### src/rtl/controller_pkg.sv
// controller_pkg: shared definitions for the gamepad scan controller.
//   - button bit indices of buttonsOut (BTN_UP .. BTN_Z)
//   - scan phase state enum (IDLE, P0..P7)
//   - default phase length in clocks
package controller_pkg;

  localparam int PHASE_CYCLES_DEF = 500;  // 10 us at 50 MHz
  localparam int NUM_BTNS         = 11;

  localparam int BTN_UP    = 0;
  localparam int BTN_DOWN  = 1;
  localparam int BTN_LEFT  = 2;
  localparam int BTN_RIGHT = 3;
  localparam int BTN_A     = 4;
  localparam int BTN_B     = 5;
  localparam int BTN_C     = 6;
  localparam int BTN_START = 7;
  localparam int BTN_X     = 8;
  localparam int BTN_Y     = 9;
  localparam int BTN_Z     = 10;

  // Encoding is sequential so the next phase is state + 1.
  typedef enum logic [3:0] {
    IDLE, P0, P1, P2, P3, P4, P5, P6, P7
  } phase_e;

endpackage

### src/rtl/controller_if.sv
// controller_if: pad connector + game-side signals of the scan controller.
//   pad lines (active-high): up_z, down_y, left_x, right, a_b, start_c
//   vga_vs       : vertical sync, asynchronous to clk
//   selectSignal : pad select line driven by the controller
//   buttonsOut   : registered 11-bit button vector (1 = pressed)
// modport slave  : the controller side
// modport master : the board / pad side
interface controller_if;

  logic                               up_z;
  logic                               down_y;
  logic                               left_x;
  logic                               right;
  logic                               a_b;
  logic                               start_c;
  logic                               vga_vs;
  logic                               selectSignal;
  logic [controller_pkg::NUM_BTNS-1:0] buttonsOut;

  modport slave (
    input  up_z, down_y, left_x, right, a_b, start_c, vga_vs,
    output selectSignal, buttonsOut
  );

  modport master (
    output up_z, down_y, left_x, right, a_b, start_c, vga_vs,
    input  selectSignal, buttonsOut
  );

endinterface

### src/rtl/controller_vs_edge.sv
// controller_vs_edge: 2-FF synchronizer for the asynchronous vertical sync
// followed by a rising-edge detector.
//   clk, reset : system clock, synchronous active-high reset
//   vs_async   : raw vertical sync
//   vs_rise    : one-clock pulse on a synchronized rising edge
module controller_vs_edge (
  input  logic clk,
  input  logic reset,
  input  logic vs_async,
  output logic vs_rise
);

  logic [1:0] sync_q, sync_d;
  logic       prev_q, prev_d;

  always_comb begin
    sync_d = {sync_q[0], vs_async};
    prev_d = sync_q[1];
  end

  always_ff @(posedge clk) begin
    if (reset) begin
      sync_q <= '0;
      prev_q <= 1'b0;
    end else begin
      sync_q <= sync_d;
      prev_q <= prev_d;
    end
  end

  assign vs_rise = sync_q[1] & ~prev_q;

endmodule

### src/rtl/controller.sv
// controller: once per video frame, walks a Genesis-style pad through its
// multiplexed select sequence, samples the pad lines at the end of each
// phase into shadow registers and publishes them atomically on buttonsOut.
//   clk, reset : system clock, synchronous active-high reset
//   bus        : controller_if.slave (pad lines, vga_vs, selectSignal,
//                buttonsOut)
// Build option CONTROLLER_SIX_BUTTON_EN: full P0..P7 scan with X/Y/Z.
// Without it the scan is P0, P1 only and buttonsOut[10:8] stays 0.
module controller
  import controller_pkg::*;
#(
  parameter int PHASE_CYCLES = PHASE_CYCLES_DEF
) (
  input logic         clk,
  input logic         reset,
  controller_if.slave bus
);

  localparam int             CW       = $clog2(PHASE_CYCLES);
  localparam logic [CW-1:0]  CNT_LAST = CW'(PHASE_CYCLES - 1);
`ifdef CONTROLLER_SIX_BUTTON_EN
  localparam phase_e LAST_PHASE = P7;
`else
  localparam phase_e LAST_PHASE = P1;
`endif

  phase_e                state_q, state_d;
  logic [CW-1:0]         cnt_q, cnt_d;
  logic                  sel_q, sel_d;
  logic [NUM_BTNS-1:0]   shadow_q, shadow_d;
  logic [NUM_BTNS-1:0]   btn_q, btn_d;
`ifdef CONTROLLER_SIX_BUTTON_EN
  logic                  six_q, six_d;
`endif
  logic                  vs_rise;
  logic                  phase_end;

  controller_vs_edge u_vs_edge (
    .clk      (clk),
    .reset    (reset),
    .vs_async (bus.vga_vs),
    .vs_rise  (vs_rise)
  );

  // Last clock of the current phase: the pad has had PHASE_CYCLES-1 clocks
  // to settle since select changed.
  assign phase_end = (state_q != IDLE) && (cnt_q == CNT_LAST);

  always_comb begin
    state_d  = state_q;
    cnt_d    = cnt_q;
    sel_d    = sel_q;
    shadow_d = shadow_q;
    btn_d    = btn_q;
`ifdef CONTROLLER_SIX_BUTTON_EN
    six_d    = six_q;
`endif
    if (state_q == IDLE) begin
      // vs edges are only honoured here; mid-scan edges are dropped.
      if (vs_rise) begin
        state_d = P0;
        cnt_d   = '0;
        sel_d   = 1'b0;
`ifdef CONTROLLER_SIX_BUTTON_EN
        six_d   = 1'b0;
`endif
      end
    end else if (!phase_end) begin
      cnt_d = cnt_q + 1'b1;
    end else begin
      cnt_d = '0;
      unique case (state_q)
        P0: begin
          shadow_d[BTN_UP]    = bus.up_z;
          shadow_d[BTN_DOWN]  = bus.down_y;
          shadow_d[BTN_A]     = bus.a_b;
          shadow_d[BTN_START] = bus.start_c;
        end
        P1: begin
          // Overwrites the P0 up/down samples on purpose.
          shadow_d[BTN_UP]    = bus.up_z;
          shadow_d[BTN_DOWN]  = bus.down_y;
          shadow_d[BTN_LEFT]  = bus.left_x;
          shadow_d[BTN_RIGHT] = bus.right;
          shadow_d[BTN_B]     = bus.a_b;
          shadow_d[BTN_C]     = bus.start_c;
        end
`ifdef CONTROLLER_SIX_BUTTON_EN
        // A 6-button pad reports all four d-pad lines active in the third
        // low-select phase; a 3-button pad cannot.
        P4: six_d = bus.up_z & bus.down_y & bus.left_x & bus.right;
        P5: begin
          shadow_d[BTN_Z] = six_q & bus.up_z;
          shadow_d[BTN_Y] = six_q & bus.down_y;
          shadow_d[BTN_X] = six_q & bus.left_x;
        end
`endif
        default: ;
      endcase
      if (state_q == LAST_PHASE) begin
        state_d = IDLE;
        sel_d   = 1'b1;
        btn_d   = shadow_d;  // includes the sample taken on this clock
`ifndef CONTROLLER_SIX_BUTTON_EN
        btn_d[BTN_Z:BTN_X] = '0;
`endif
      end else begin
        state_d = phase_e'(state_q + 4'd1);
        sel_d   = ~sel_q;    // even phases low, odd phases high
      end
    end
  end

  always_ff @(posedge clk) begin
    if (reset) begin
      state_q  <= IDLE;
      cnt_q    <= '0;
      sel_q    <= 1'b1;
      shadow_q <= '0;
      btn_q    <= '0;
`ifdef CONTROLLER_SIX_BUTTON_EN
      six_q    <= 1'b0;
`endif
    end else begin
      state_q  <= state_d;
      cnt_q    <= cnt_d;
      sel_q    <= sel_d;
      shadow_q <= shadow_d;
      btn_q    <= btn_d;
`ifdef CONTROLLER_SIX_BUTTON_EN
      six_q    <= six_d;
`endif
    end
  end

  assign bus.selectSignal = sel_q;
  assign bus.buttonsOut   = btn_q;

endmodule

### src/flat_wrapper.sv
// flat-port wrapper written by rule: the top's interface ports become plain ports
module controller_flat import controller_pkg::*;
#(
  parameter int PHASE_CYCLES = PHASE_CYCLES_DEF
)
  (clk, reset, bus_up_z, bus_down_y, bus_left_x, bus_right, bus_a_b, bus_start_c, bus_vga_vs, bus_selectSignal, bus_buttonsOut);
  controller_if bus_i ();
  input logic clk;
  input logic reset;
  input wire logic [$bits(bus_i.up_z)-1:0] bus_up_z;
  input wire logic [$bits(bus_i.down_y)-1:0] bus_down_y;
  input wire logic [$bits(bus_i.left_x)-1:0] bus_left_x;
  input wire logic [$bits(bus_i.right)-1:0] bus_right;
  input wire logic [$bits(bus_i.a_b)-1:0] bus_a_b;
  input wire logic [$bits(bus_i.start_c)-1:0] bus_start_c;
  input wire logic [$bits(bus_i.vga_vs)-1:0] bus_vga_vs;
  output wire logic [$bits(bus_i.selectSignal)-1:0] bus_selectSignal;
  output wire logic [$bits(bus_i.buttonsOut)-1:0] bus_buttonsOut;
  assign bus_i.up_z = bus_up_z;
  assign bus_i.down_y = bus_down_y;
  assign bus_i.left_x = bus_left_x;
  assign bus_i.right = bus_right;
  assign bus_i.a_b = bus_a_b;
  assign bus_i.start_c = bus_start_c;
  assign bus_i.vga_vs = bus_vga_vs;
  assign bus_selectSignal = bus_i.selectSignal;
  assign bus_buttonsOut = bus_i.buttonsOut;
  controller #(.PHASE_CYCLES(PHASE_CYCLES)) u_core (.clk(clk), .reset(reset), .bus(bus_i));
endmodule
### config.mk
export PLATFORM = ihp-sg13g2
export DESIGN_NAME = controller_flat
export DESIGN_NICKNAME = d
export VERILOG_FILES = /design/src/rtl/controller_pkg.sv /design/src/rtl/controller_if.sv /design/src/rtl/controller_vs_edge.sv /design/src/rtl/controller.sv /design/src/flat_wrapper.sv
export SDC_FILE = /design/constraint.sdc
export NUM_CORES = 1
export LEC_CHECK = 0
export ABC_AREA = 0
export BUFFER_PORTS_ARGS = -buffer_cell sg13g2_buf_2
export CAP_MARGIN = 10
export CORE_ASPECT_RATIO = 0.75
export CORE_MARGIN = 22
export CORE_UTILIZATION = 40
export CTS_CLUSTER_SIZE = 4
export DETAILED_ROUTE_END_ITERATION = 7
export SYNTH_ARGS = -nofsm -noshare
export SYNTH_HDL_FRONTEND = slang
export SYNTH_HIERARCHICAL = 1
export SYNTH_SLANG_ARGS = --single-unit
### constraint.sdc
create_clock -name clk -period 1.3 [get_ports clk]
set_clock_uncertainty 0.1 [all_clocks]
set_input_delay 0 -clock clk [delete_from_list [all_inputs] [get_ports clk]]
set_output_delay 0 -clock clk [all_outputs]
set_load 0.03 [all_outputs]
==> impl_metrics.yaml, run 1 <==
route:
  dr.first_iter.drc_count: 70
  wirelength_um: 5420
  wl_per_cell_um: 22.0
  ant_nets: 0
  drc_errors: 0
  via_count: 1420
  via_per_inst: 5.77
  drtPass1Iterations: 4
placed_design:
  routabilityCongestion: 0.496
  portBuffers: 17
  hpwlAfterDp_um: 3960
  place_ws_ns: -0.00776
final_layout:
  layout-drive-gt1-share: 0.163
  final_cell_mix: "tiehi, dfrbpq_1, buf_1"
  fin_util: 0.536
  num_antenna_cells: 0
  fillCellCount: 372
  layout.nets: 256
  area_delta_synth_final_pct: 28.1
  layout_commonest_cell: "tiehi"
synthesis:
  avgSynthCellArea_sq_um: 15.6
  syn-instance-count: 172
  synth_area_sq_mm: 0.00269
  yosysUniqueCellTypes: 31
  ys_seq_elements: 27
  yosysSeqAreaShare: 0.492
  yosys_warnings: 5
  ys.flop_type: "dfrbpq_1"
clock_tree:
  clk_pin_slew_ns: 0.05
  clkSinkCount: 27
  root_buffer: "buf_4"
  cts_made_buffers: 5
  cts_htree_levels: 2
  cts_buffer_depth: 2
  clk_latency_ns: 0.20
  cts_tree: "done"
setup_path:
  rr_endpoint: "u_core/bus.buttonsOut[4]"
  start_kind: "flop"
  cpMaxStageDelayCell: "dfrbpq_1"
  path_delay_family: "simple AND/OR/NAND/NOR gates"
  critPathMaxStageDelay_ns: 0.23
  worstPathMaxFanout: 8
  cp.arrival_ns: 1.20
  path_cells: "buf_1 -> nor2b_1 -> a21oi_1 -> nor4_1 -> nor3_1"
  r2r_slack_ns: 0.08
  cp.required_ns: 1.28
  end_kind: "flop"
  critPathBufInv: 1
  r2r_cells: 5
  critPathKind: "flop to flop"
  r2r_start: "u_core/state_q[0]"
die:
  coreArea_sq_mm: 0.00643
  start_util: 0.418
  rows: 18
  dieHeight_um: 115
  dieWidth_um: 139
  ios: 21
  nWellTaps: 0
  fp.dieArea_sq_mm: 0.0160
grt:
  grt_start_max_net_pins: 9
  grt_pass1_vias: 1463
  grt-ovfl-total: 0
  grt_pass1_wl_um: 8760
  grt_usage: 0.0498
  antenna_found_initial: 0
sta:
  drv_fanout: 0
  final-hold-violation-count: 0
  rsz0062_at_grt: "yes"
  finalCritPeriodShare: 0.936
  drv_slew: 0
  finalSetupViolCount: 0
  slew_headroom: 0.892
  setup_ws_ns: 0.0837
  worstMarginPinSlew_ns: 0.270
  period_minus_slack_ns: 1.22
  fmax_mhz: 822
power_and_ir_drop:
  p_clk_frac: 0.213
  leakagePower_nw: 201
  p_int_mw: 1.31
  peakVddDrop_uv: 3060
  pwr-share-seq: 0.728
  p_comb_frac: 0.060
  power_density_mw_per_mm2: 450
  p_sw_frac: 0.156
  p_sw_mw: 0.241
run:
  max-cap-violations: 0
hold_path:
  hold_end: "u_core/u_vs_edge/prev_q"
  hp-start: "u_core/u_vs_edge/sync_q[1]"
  hold_depth: 1
  min-delay-path-class: "flop to flop"
run_status:
  status: "finished, final reports clean"
## worst register-to-register path, stage by stage, from the launching register on
cell and delay, ns:
dfrbpq_1 0.23, buf_1 0.18, nor2b_1 0.23, a21oi_1 0.11, nor4_1 0.18, nor3_1 0.08
## cells in the mapped netlist, types with 3 or more instances
cell | number | area [sq um]
a21oi_1 | 22 | 200
and3_1 | 4 | 50.8
buf_1 | 13 | 94.3
dfrbpq_1 | 27 | 1320
inv_1 | 7 | 38.1
mux2_1 | 3 | 54.4
nand2_1 | 7 | 50.8
nand2b_1 | 3 | 27.2
nand3_1 | 7 | 63.5
nand4_1 | 5 | 54.4
nor2_1 | 15 | 109
nor2b_1 | 6 | 54.4
nor3_1 | 11 | 99.8
nor4_1 | 8 | 87.1
o21ai_1 | 9 | 81.6
or4_1 | 3 | 43.5
## cells by family after synthesis
group,share of synthesized area
xor+xnor,0.00539
compound gates,0.128
buf+inv,0.0560
simple gates,0.291
flops,0.492
mux,0.0202
other cells,0.00809
## sequential cells by signal, indices dropped and copies added, names as in the netlist
register,count
u_core/cnt_q,9
u_core/u_vs_edge/prev_q,1
u_core/bus.buttonsOut,8
u_core/bus.selectSignal,1
u_core/shadow_q,2
u_core/u_vs_edge/sync_q,2
u_core/state_q,4
## routing by layer
metal / share of wire / vias up / wire length, um / global-route usage
Metal5: 0.0048 / - / 26 / 0
Metal4: 0.031 / 2 / 167 / 0.000310
Metal3: 0.47 / 30 / 2570 / 0.0829
Metal2: 0.49 / 639 / 2660 / 0.122
Metal1: - / 749 / - / -
## worst max-delay path by stage
stage | slack (ns) | from | cells after the start | to
2_1_floorplan | 0.04 | u_core/cnt_q[7] | 6 | u_core/bus.buttonsOut[0]
3_3_place_gp | 0.04 | u_core/cnt_q[8] | 4 | u_core/shadow_q[4]
3_5_place_dp | -0.008 | u_core/cnt_q[8] | 5 | u_core/bus.buttonsOut[2]
4_1_cts | 0.06 | u_core/cnt_q[3] | 4 | u_core/shadow_q[7]
5_1_grt | -0.01 | u_core/state_q[0] | 5 | u_core/bus.buttonsOut[4]
6_report | 0.08 | u_core/state_q[0] | 5 | u_core/bus.buttonsOut[4]
## cell type report
cell class | count | area (sq um) | area share
Clock buffer | 5 | 72.6 | 0.0211
Clock inverter | 1 | 5.44 | 0.00158
Inverter | 7 | 38.1 | 0.0111
Multi-Input combinational cell | 120 | 1240 | 0.360
Sequential cell | 27 | 1320 | 0.384
Tie cell | 30 | 218 | 0.0632
Timing Repair Buffer | 56 | 548 | 0.159
## through the flow
stage	std cells	instance area (sq um)	total power [mW]	setup TNS, ns	hold WS [ns]
after floorplan	199	2890	1.19	0	-0.0496
after global placement	229	3150	1.22	0	0.0538
after detailed placement	229	3150	1.22	-0.0133	0.0543
after CTS	244	3370	1.56	0	0.167
after global routing	246	3450	1.60	-0.0210	0.196
final	246	3450	1.55	0	0.185
## power groups by stage
stage | Sequential (mW) | Combinational, mW | Clock (mW)
2_1_floorplan | 1.15 | 0.0483 | 0
3_3_place_gp | 1.14 | 0.0749 | 0
3_5_place_dp | 1.14 | 0.0743 | 0
4_1_cts | 1.13 | 0.0891 | 0.340
5_1_grt | 1.13 | 0.103 | 0.372
6_report | 1.13 | 0.0925 | 0.330
## what timing repair did
action                     in CTS  in global routing
cloned                          0                  0
hold buffers                    8                  0
setup buffers                   1                  2
setup endpoints to repair       7                 16
pin swaps                       1                  3
gates resized for setup         0                  9
hold endpoints to repair        9                  0
Power figures use the tool's default switching activity.
==> run 2: changes to the inputs <==
--- a/config.mk
+++ b/config.mk
@@ -7,7 +7,6 @@
 export LEC_CHECK = 0
 export ABC_AREA = 0
 export BUFFER_PORTS_ARGS = -buffer_cell sg13g2_buf_2
-export CAP_MARGIN = 10
 export CORE_ASPECT_RATIO = 0.75
 export CORE_MARGIN = 22
 export CORE_UTILIZATION = 40
@@ -15,5 +14,4 @@
 export DETAILED_ROUTE_END_ITERATION = 7
 export SYNTH_ARGS = -nofsm -noshare
 export SYNTH_HDL_FRONTEND = slang
-export SYNTH_HIERARCHICAL = 1
 export SYNTH_SLANG_ARGS = --single-unit
==> run 2 against run 1 <==
  * Via count is 7.5% lower
  * Clock power is 3% lower
  * First-iteration DRC count is 13% higher
  * Combinational power is 11% lower
  * Flip-flop and latch count stayed put
  * Die area is 2.3% lower
  * Largest power group unchanged
  * Highest routed layer is now Metal4
==> impl_metrics.yaml, run 2 <==
run_status:
  status: "finished, final reports clean"
final_layout:
  num_antenna_cells: 0
  fillCellCount: 370
  layout.nets: 234
  multi_input_area_sq_mm: 0.00110
  regArea_sq_mm: 0.00133
  layout_commonest_cell: "tiehi"
  area_delta_synth_final_pct: 24.3
  regMostFlops: "u_core.cnt_q"
  largest_register_ffs: 9
  layout-drive-gt1-share: 0.174
  fin_area_sq_mm: 0.00323
  final_cell_mix: "tiehi, buf_2, dfrbpq_1"
clock_tree:
  cts_htree_levels: 2
  clk_pin_slew_ns: 0.05
  cts_made_buffers: 5
  clk_latency_ns: 0.20
  root_buffer: "buf_4"
  cts_tree: "done"
  cts_buffer_depth: 2
  clkSinkCount: 27
hold_path:
  min-delay-path-class: "flop to flop"
synthesis:
  avgSynthCellArea_sq_um: 16.5
  yosysSeqAreaShare: 0.510
  ys.flop_type: "dfrbpq_1"
  synth_area_leaders: "dfrbpq_1, a21oi_1, o21ai_1"
  syn-instance-count: 157
  yosysMostFrequentCell: "dfrbpq_1"
  yosys_warnings: 1
  yosysTopAreaCell: "dfrbpq_1"
  synthTopCellsByCount: "dfrbpq_1, a21oi_1, o21ai_1, nor2_1, nor2b_1"
  synth_area_sq_mm: 0.00259
  ys_seq_elements: 27
  yosysUniqueCellTypes: 31
  yosys.area.top_type_share: 0.510
sta:
  tns_ns: 0
  drv_slew: 0
  slew_headroom: 0.883
  finalCritPeriodShare: 0.952
  finalSetupViolCount: 0
  period_minus_slack_ns: 1.24
  rsz0062_at_grt: "yes"
  fmax_mhz: 808
  final-hold-violation-count: 0
  worstMarginPinSlew_ns: 0.294
  worst_hold_slack_ns: 0.163
  drv_fanout: 0
route:
  wirelength_um: 5020
  via_per_inst: 5.87
  via_count: 1314
  wl_per_cell_um: 22.4
  dr.first_iter.drc_count: 79
  drtPass1Iterations: 4
  drc_errors: 0
  ant_nets: 0
die:
  dieHeight_um: 114
  dieWidth_um: 137
  start_util: 0.412
  coreArea_sq_mm: 0.00630
  rows: 18
  nWellTaps: 0
  ios: 21
  fp.dieArea_sq_mm: 0.0156
grt:
  grt_usage: 0.0456
  grt_pass1_vias: 1322
  grt-ovfl-total: 0
  grt_pass1_wl_um: 7960
  antenna_found_initial: 0
  grt_start_max_net_pins: 9
placed_design:
  hpwlAfterDp_um: 3760
  place_area_sq_mm: 0.00293
  routabilityCongestion: 0.490
  portBuffers: 17
setup_path:
  critPathKind: "flop to flop"
  critPathMaxStageDelay_ns: 0.27
  critPathBufInv: 1
  cp.arrival_ns: 1.22
  cp.required_ns: 1.29
  cpMaxStageDelayCell: "dfrbpq_1"
  end_kind: "flop"
  worstPathMaxFanout: 8
  path_cells: "or4_1 -> buf_1 -> and4_1 -> mux2_1"
  path_delay_family: "simple AND/OR/NAND/NOR gates"
  start_kind: "flop"
power_and_ir_drop:
  leakagePower_nw: 205
  pwr-share-seq: 0.738
  p_int_mw: 1.31
  total_power_mw: 1.53
  p_sw_frac: 0.148
  p_sw_mw: 0.227
  power_density_mw_per_mm2: 475
  peakVddDrop_uv: 3570
  p_clk_frac: 0.208
  p_comb_frac: 0.054
run:
  max-cap-violations: 0
run 2: layout make-up:
type                            instances  share of cell area
Clock buffer                            5              0.0225
Clock inverter                          1             0.00169
Inverter                                7              0.0118
Multi-Input combinational cell        108               0.343
Sequential cell                        27               0.413
Tie cell                               30              0.0675
Timing Repair Buffer                   46               0.141
run 2: timing repair:
| action | 4_1_cts | 5_1_grt |
|---|---|---|
| hold buffers | 8 | 0 |
| pin swaps | 1 | 7 |
| cloned | 0 | 0 |
| setup endpoints to repair | 7 | 16 |
| setup buffers | 2 | 4 |
| resized for setup | 1 | 14 |
| endpoints found under the hold margin | 11 | 0 |
run 2: power by group through the flow:
stage | combinational [mW] | clock (mW) | sequential [mW]
6_report | 0.0822 | 0.320 | 1.13
5_1_grt | 0.0907 | 0.357 | 1.13
4_1_cts | 0.0790 | 0.334 | 1.13
3_5_place_dp | 0.0642 | 0 | 1.15
3_3_place_gp | 0.0628 | 0 | 1.15
2_1_floorplan | 0.0464 | 0 | 1.15
run 2: per-stage QoR:
| step | setup WS (ns) | util | cells |
|---|---|---|---|
| after global placement | 0.0383 | 0.465 | 204 |
| after global routing | -0.00596 | 0.512 | 224 |
| after CTS | 0.0134 | 0.501 | 220 |
| after floorplan | 0.132 | - | 185 |
| final | 0.0627 | 0.512 | 224 |
| after detailed placement | -0.0510 | 0.465 | 204 |
run 2: final timing paths:
path | start | endpoint | slack, ns | cells past startpoint
hold reg to reg | u_core.u_vs_edge.sync_q[0] | u_core.u_vs_edge.sync_q[1] | 0.16 | 1
setup reg to reg | u_core.state_q[1] | u_core.shadow_q[7] | 0.06 | 4
hold / removal | u_core.u_vs_edge.sync_q[0] | u_core.u_vs_edge.sync_q[1] | 0.16 | 1
setup / recovery | u_core.state_q[1] | u_core.shadow_q[7] | 0.06 | 4
run 2: kinds of logic (layout without fill, tap and decap cells):
group,after synthesis,count (layout),synth area share
multiplexers,3,3,0.0210
XOR/XNOR,2,2,0.0112
AO/OA/AOI/OAI,39,39,0.139
other,2,30,0.00559
flip-flops,27,27,0.510
AND/OR/NAND/NOR,64,64,0.248
buffers and inverters,20,59,0.0650
run 2: metal layers:
metal   routed length, um  GRT usage
Metal4                192          0
Metal2               2680      0.124
Metal5                  0          0
Metal3               2150     0.0675
==> run 3: changes to the inputs <==
--- a/config.mk
+++ b/config.mk
@@ -10,7 +10,6 @@
 export CORE_ASPECT_RATIO = 0.75
 export CORE_MARGIN = 22
 export CORE_UTILIZATION = 40
-export CTS_CLUSTER_SIZE = 4
 export DETAILED_ROUTE_END_ITERATION = 7
 export SYNTH_ARGS = -nofsm -noshare
 export SYNTH_HDL_FRONTEND = slang
==> constraint.sdc (replaced) <==
create_clock -name clk -period 1.2 [get_ports clk]
set_clock_uncertainty 0.1 [all_clocks]
set_input_delay 0 -clock clk [delete_from_list [all_inputs] [get_ports clk]]
set_output_delay 0 -clock clk [all_outputs]
set_load 0.03 [all_outputs]
==> run 3 against run 2 <==
  * The run now ends with negative setup slack unresolved
  * Final area increased by 7.5%
  * Setup slack got worse by 0.083 ns
  * Non-clock buffer count increased by 18
  * Critical path depth increased by 2
  * Fmax increased by 1.4%
  * Total power increased by 8.7%
  * Largest cell class unchanged
  * Clock power increased by 8.1%
==> impl_metrics.yaml, run 3 (synthesis gave the netlist of run 2 again) <==
final_layout:
  layout-drive-gt1-share: 0.211
  fillCellCount: 349
  layout.nets: 252
  largest_register_ffs: 9
  final_cell_mix: "buf_2, tiehi, buf_1"
  regMostFlops: "u_core.cnt_q"
  fin_cells: 242
  num_antenna_cells: 0
  regArea_sq_mm: 0.00133
  area_delta_synth_final_pct: 33.6
  multi_input_area_sq_mm: 0.00117
route:
  wl_per_cell_um: 21.3
  via_count: 1350
  dr.first_iter.drc_count: 100
  metal2Wirelength_um: 2720
  via_per_inst: 5.58
  wl_metal3_um: 2180
  ant_nets: 0
  drtPass1Iterations: 4
  wl_metal4_um: 252
  drc_errors: 0
  wirelength_um: 5150
grt:
  grt_usage: 0.0469
  antenna_found_initial: 0
  grt_pass1_vias: 1412
  grt_pass1_wl_um: 8180
  grt-ovfl-total: 0
  grt_start_max_net_pins: 9
placed_design:
  portBuffers: 17
  routabilityCongestion: 0.491
  hpwlAfterDp_um: 3830
  placed_cells: 220
run_status:
  status: "complete, but fails checks"
  violations: "negative setup slack"
die:
  nWellTaps: 0
  start_util: 0.412
  ios: 21
  dieWidth_um: 137
  fp.dieArea_sq_mm: 0.0156
  coreArea_sq_mm: 0.00630
  rows: 18
  dieHeight_um: 114
sta:
  worstMarginPinSlew_ns: 0.253
  fmax_mhz: 820
  slew_headroom: 0.899
  drv_slew: 0
  rsz0062_at_grt: "yes"
  drv_fanout: 0
  final-hold-violation-count: 0
  setup_ws_ns: -0.0198
  finalCritPeriodShare: 1.02
  finalSetupViolCount: 7
  period_minus_slack_ns: 1.22
  tns_ns: -0.0680
clock_tree:
  clk_pin_slew_ns: 0.05
  clk_latency_ns: 0.20
  cts_tree: "done"
  clkSinkCount: 27
  cts_made_buffers: 5
  cts_buffer_depth: 2
  cts_htree_levels: 2
  root_buffer: "buf_4"
setup_path:
  start_kind: "flop"
  cp.arrival_ns: 1.20
  cp.required_ns: 1.18
  end_kind: "flop"
  worstPathMaxFanout: 5
  critPathKind: "flop to flop"
hold_path:
  min-delay-path-class: "flop to flop"
power_and_ir_drop:
  total_power_mw: 1.67
  leakagePower_nw: 195
  power_density_mw_per_mm2: 481
  peakVddDrop_uv: 3150
run:
  max-cap-violations: 0
==> run 3: cell types whose count changed in the layout (fill, tap and decap cells not counted), moves of 3 or more <==
cell and change:
buf_1 +11, buf_2 +5, nor4_1 -4, nor4_2 +4
buf_8 +3, dfrbpq_1 +3, dfrbpq_2 -3
==> run 3: worst max-delay path, stage by stage (launching register included) <==
cell	delay (ns)
dfrbpq_1	0.19
nand3_1	0.10
buf_1	0.09
or4_1	0.29
buf_8	0.12
nor4_2	0.14
nor3_1	0.07
==> run 3: final timing paths <==
path	startpoint	end	slack [ns]	depth (start not counted)
worst min register to register	u_core.u_vs_edge.sync_q[0]	u_core.u_vs_edge.sync_q[1]	0.17	1
worst max-delay path	u_core.cnt_q[6]	u_core.bus.buttonsOut[1]	-0.02	6
worst max register to register	u_core.cnt_q[6]	u_core.bus.buttonsOut[1]	-0.02	6
worst min-delay path	u_core.u_vs_edge.sync_q[0]	u_core.u_vs_edge.sync_q[1]	0.17	1
==> run 3: through the flow <==
stage / utilization / setup WS (ns) / area [sq um] / hold WS (ns)
after floorplan: - / 0.0319 / 2800 / -0.00987
after global placement: 0.484 / -0.00847 / 3050 / 0.0553
after detailed placement: 0.484 / -0.0724 / 3050 / 0.0628
after CTS: 0.528 / -0.00252 / 3330 / 0.169
after global routing: 0.550 / -0.103 / 3470 / 0.186
final: 0.550 / -0.0198 / 3470 / 0.166
==> run 3: layer usage <==
| layer | global-route usage | up-vias | part of all wire |
|---|---|---|---|
| Metal1 | - | 717 | - |
| Metal2 | 0.122 | 593 | 0.53 |
| Metal3 | 0.0717 | 40 | 0.42 |
| Metal4 | 0.00220 | 0 | 0.049 |
| Metal5 | 0 | - | 0 |
==> run 3: final cells by class <==
class,instances,area share
tie cells,30,0.0628
clock inverters,1,0.00157
clock buffers,5,0.0209
flip-flops and latches,27,0.383
inverters,7,0.0110
multi-input cells,108,0.338
repair buffers,64,0.183
==> run 3: what timing repair did <==
item,4_1_cts,5_1_grt
gates cloned,0,0
gates resized for setup,3,23
hold endpoints to repair,13,0
setup buffers,7,1
setup endpoints to repair,19,21
pin swaps,3,21
hold buffers,8,0
==> run 3: where the power goes <==
part | total (mW) | internal [mW] | switching, mW
logic | 0.0958 | 0.0405 | 0.0553
registers | 1.22 | 1.22 | 0.00430
clock network | 0.346 | 0.157 | 0.189
total | 1.67 | 1.42 | 0.249
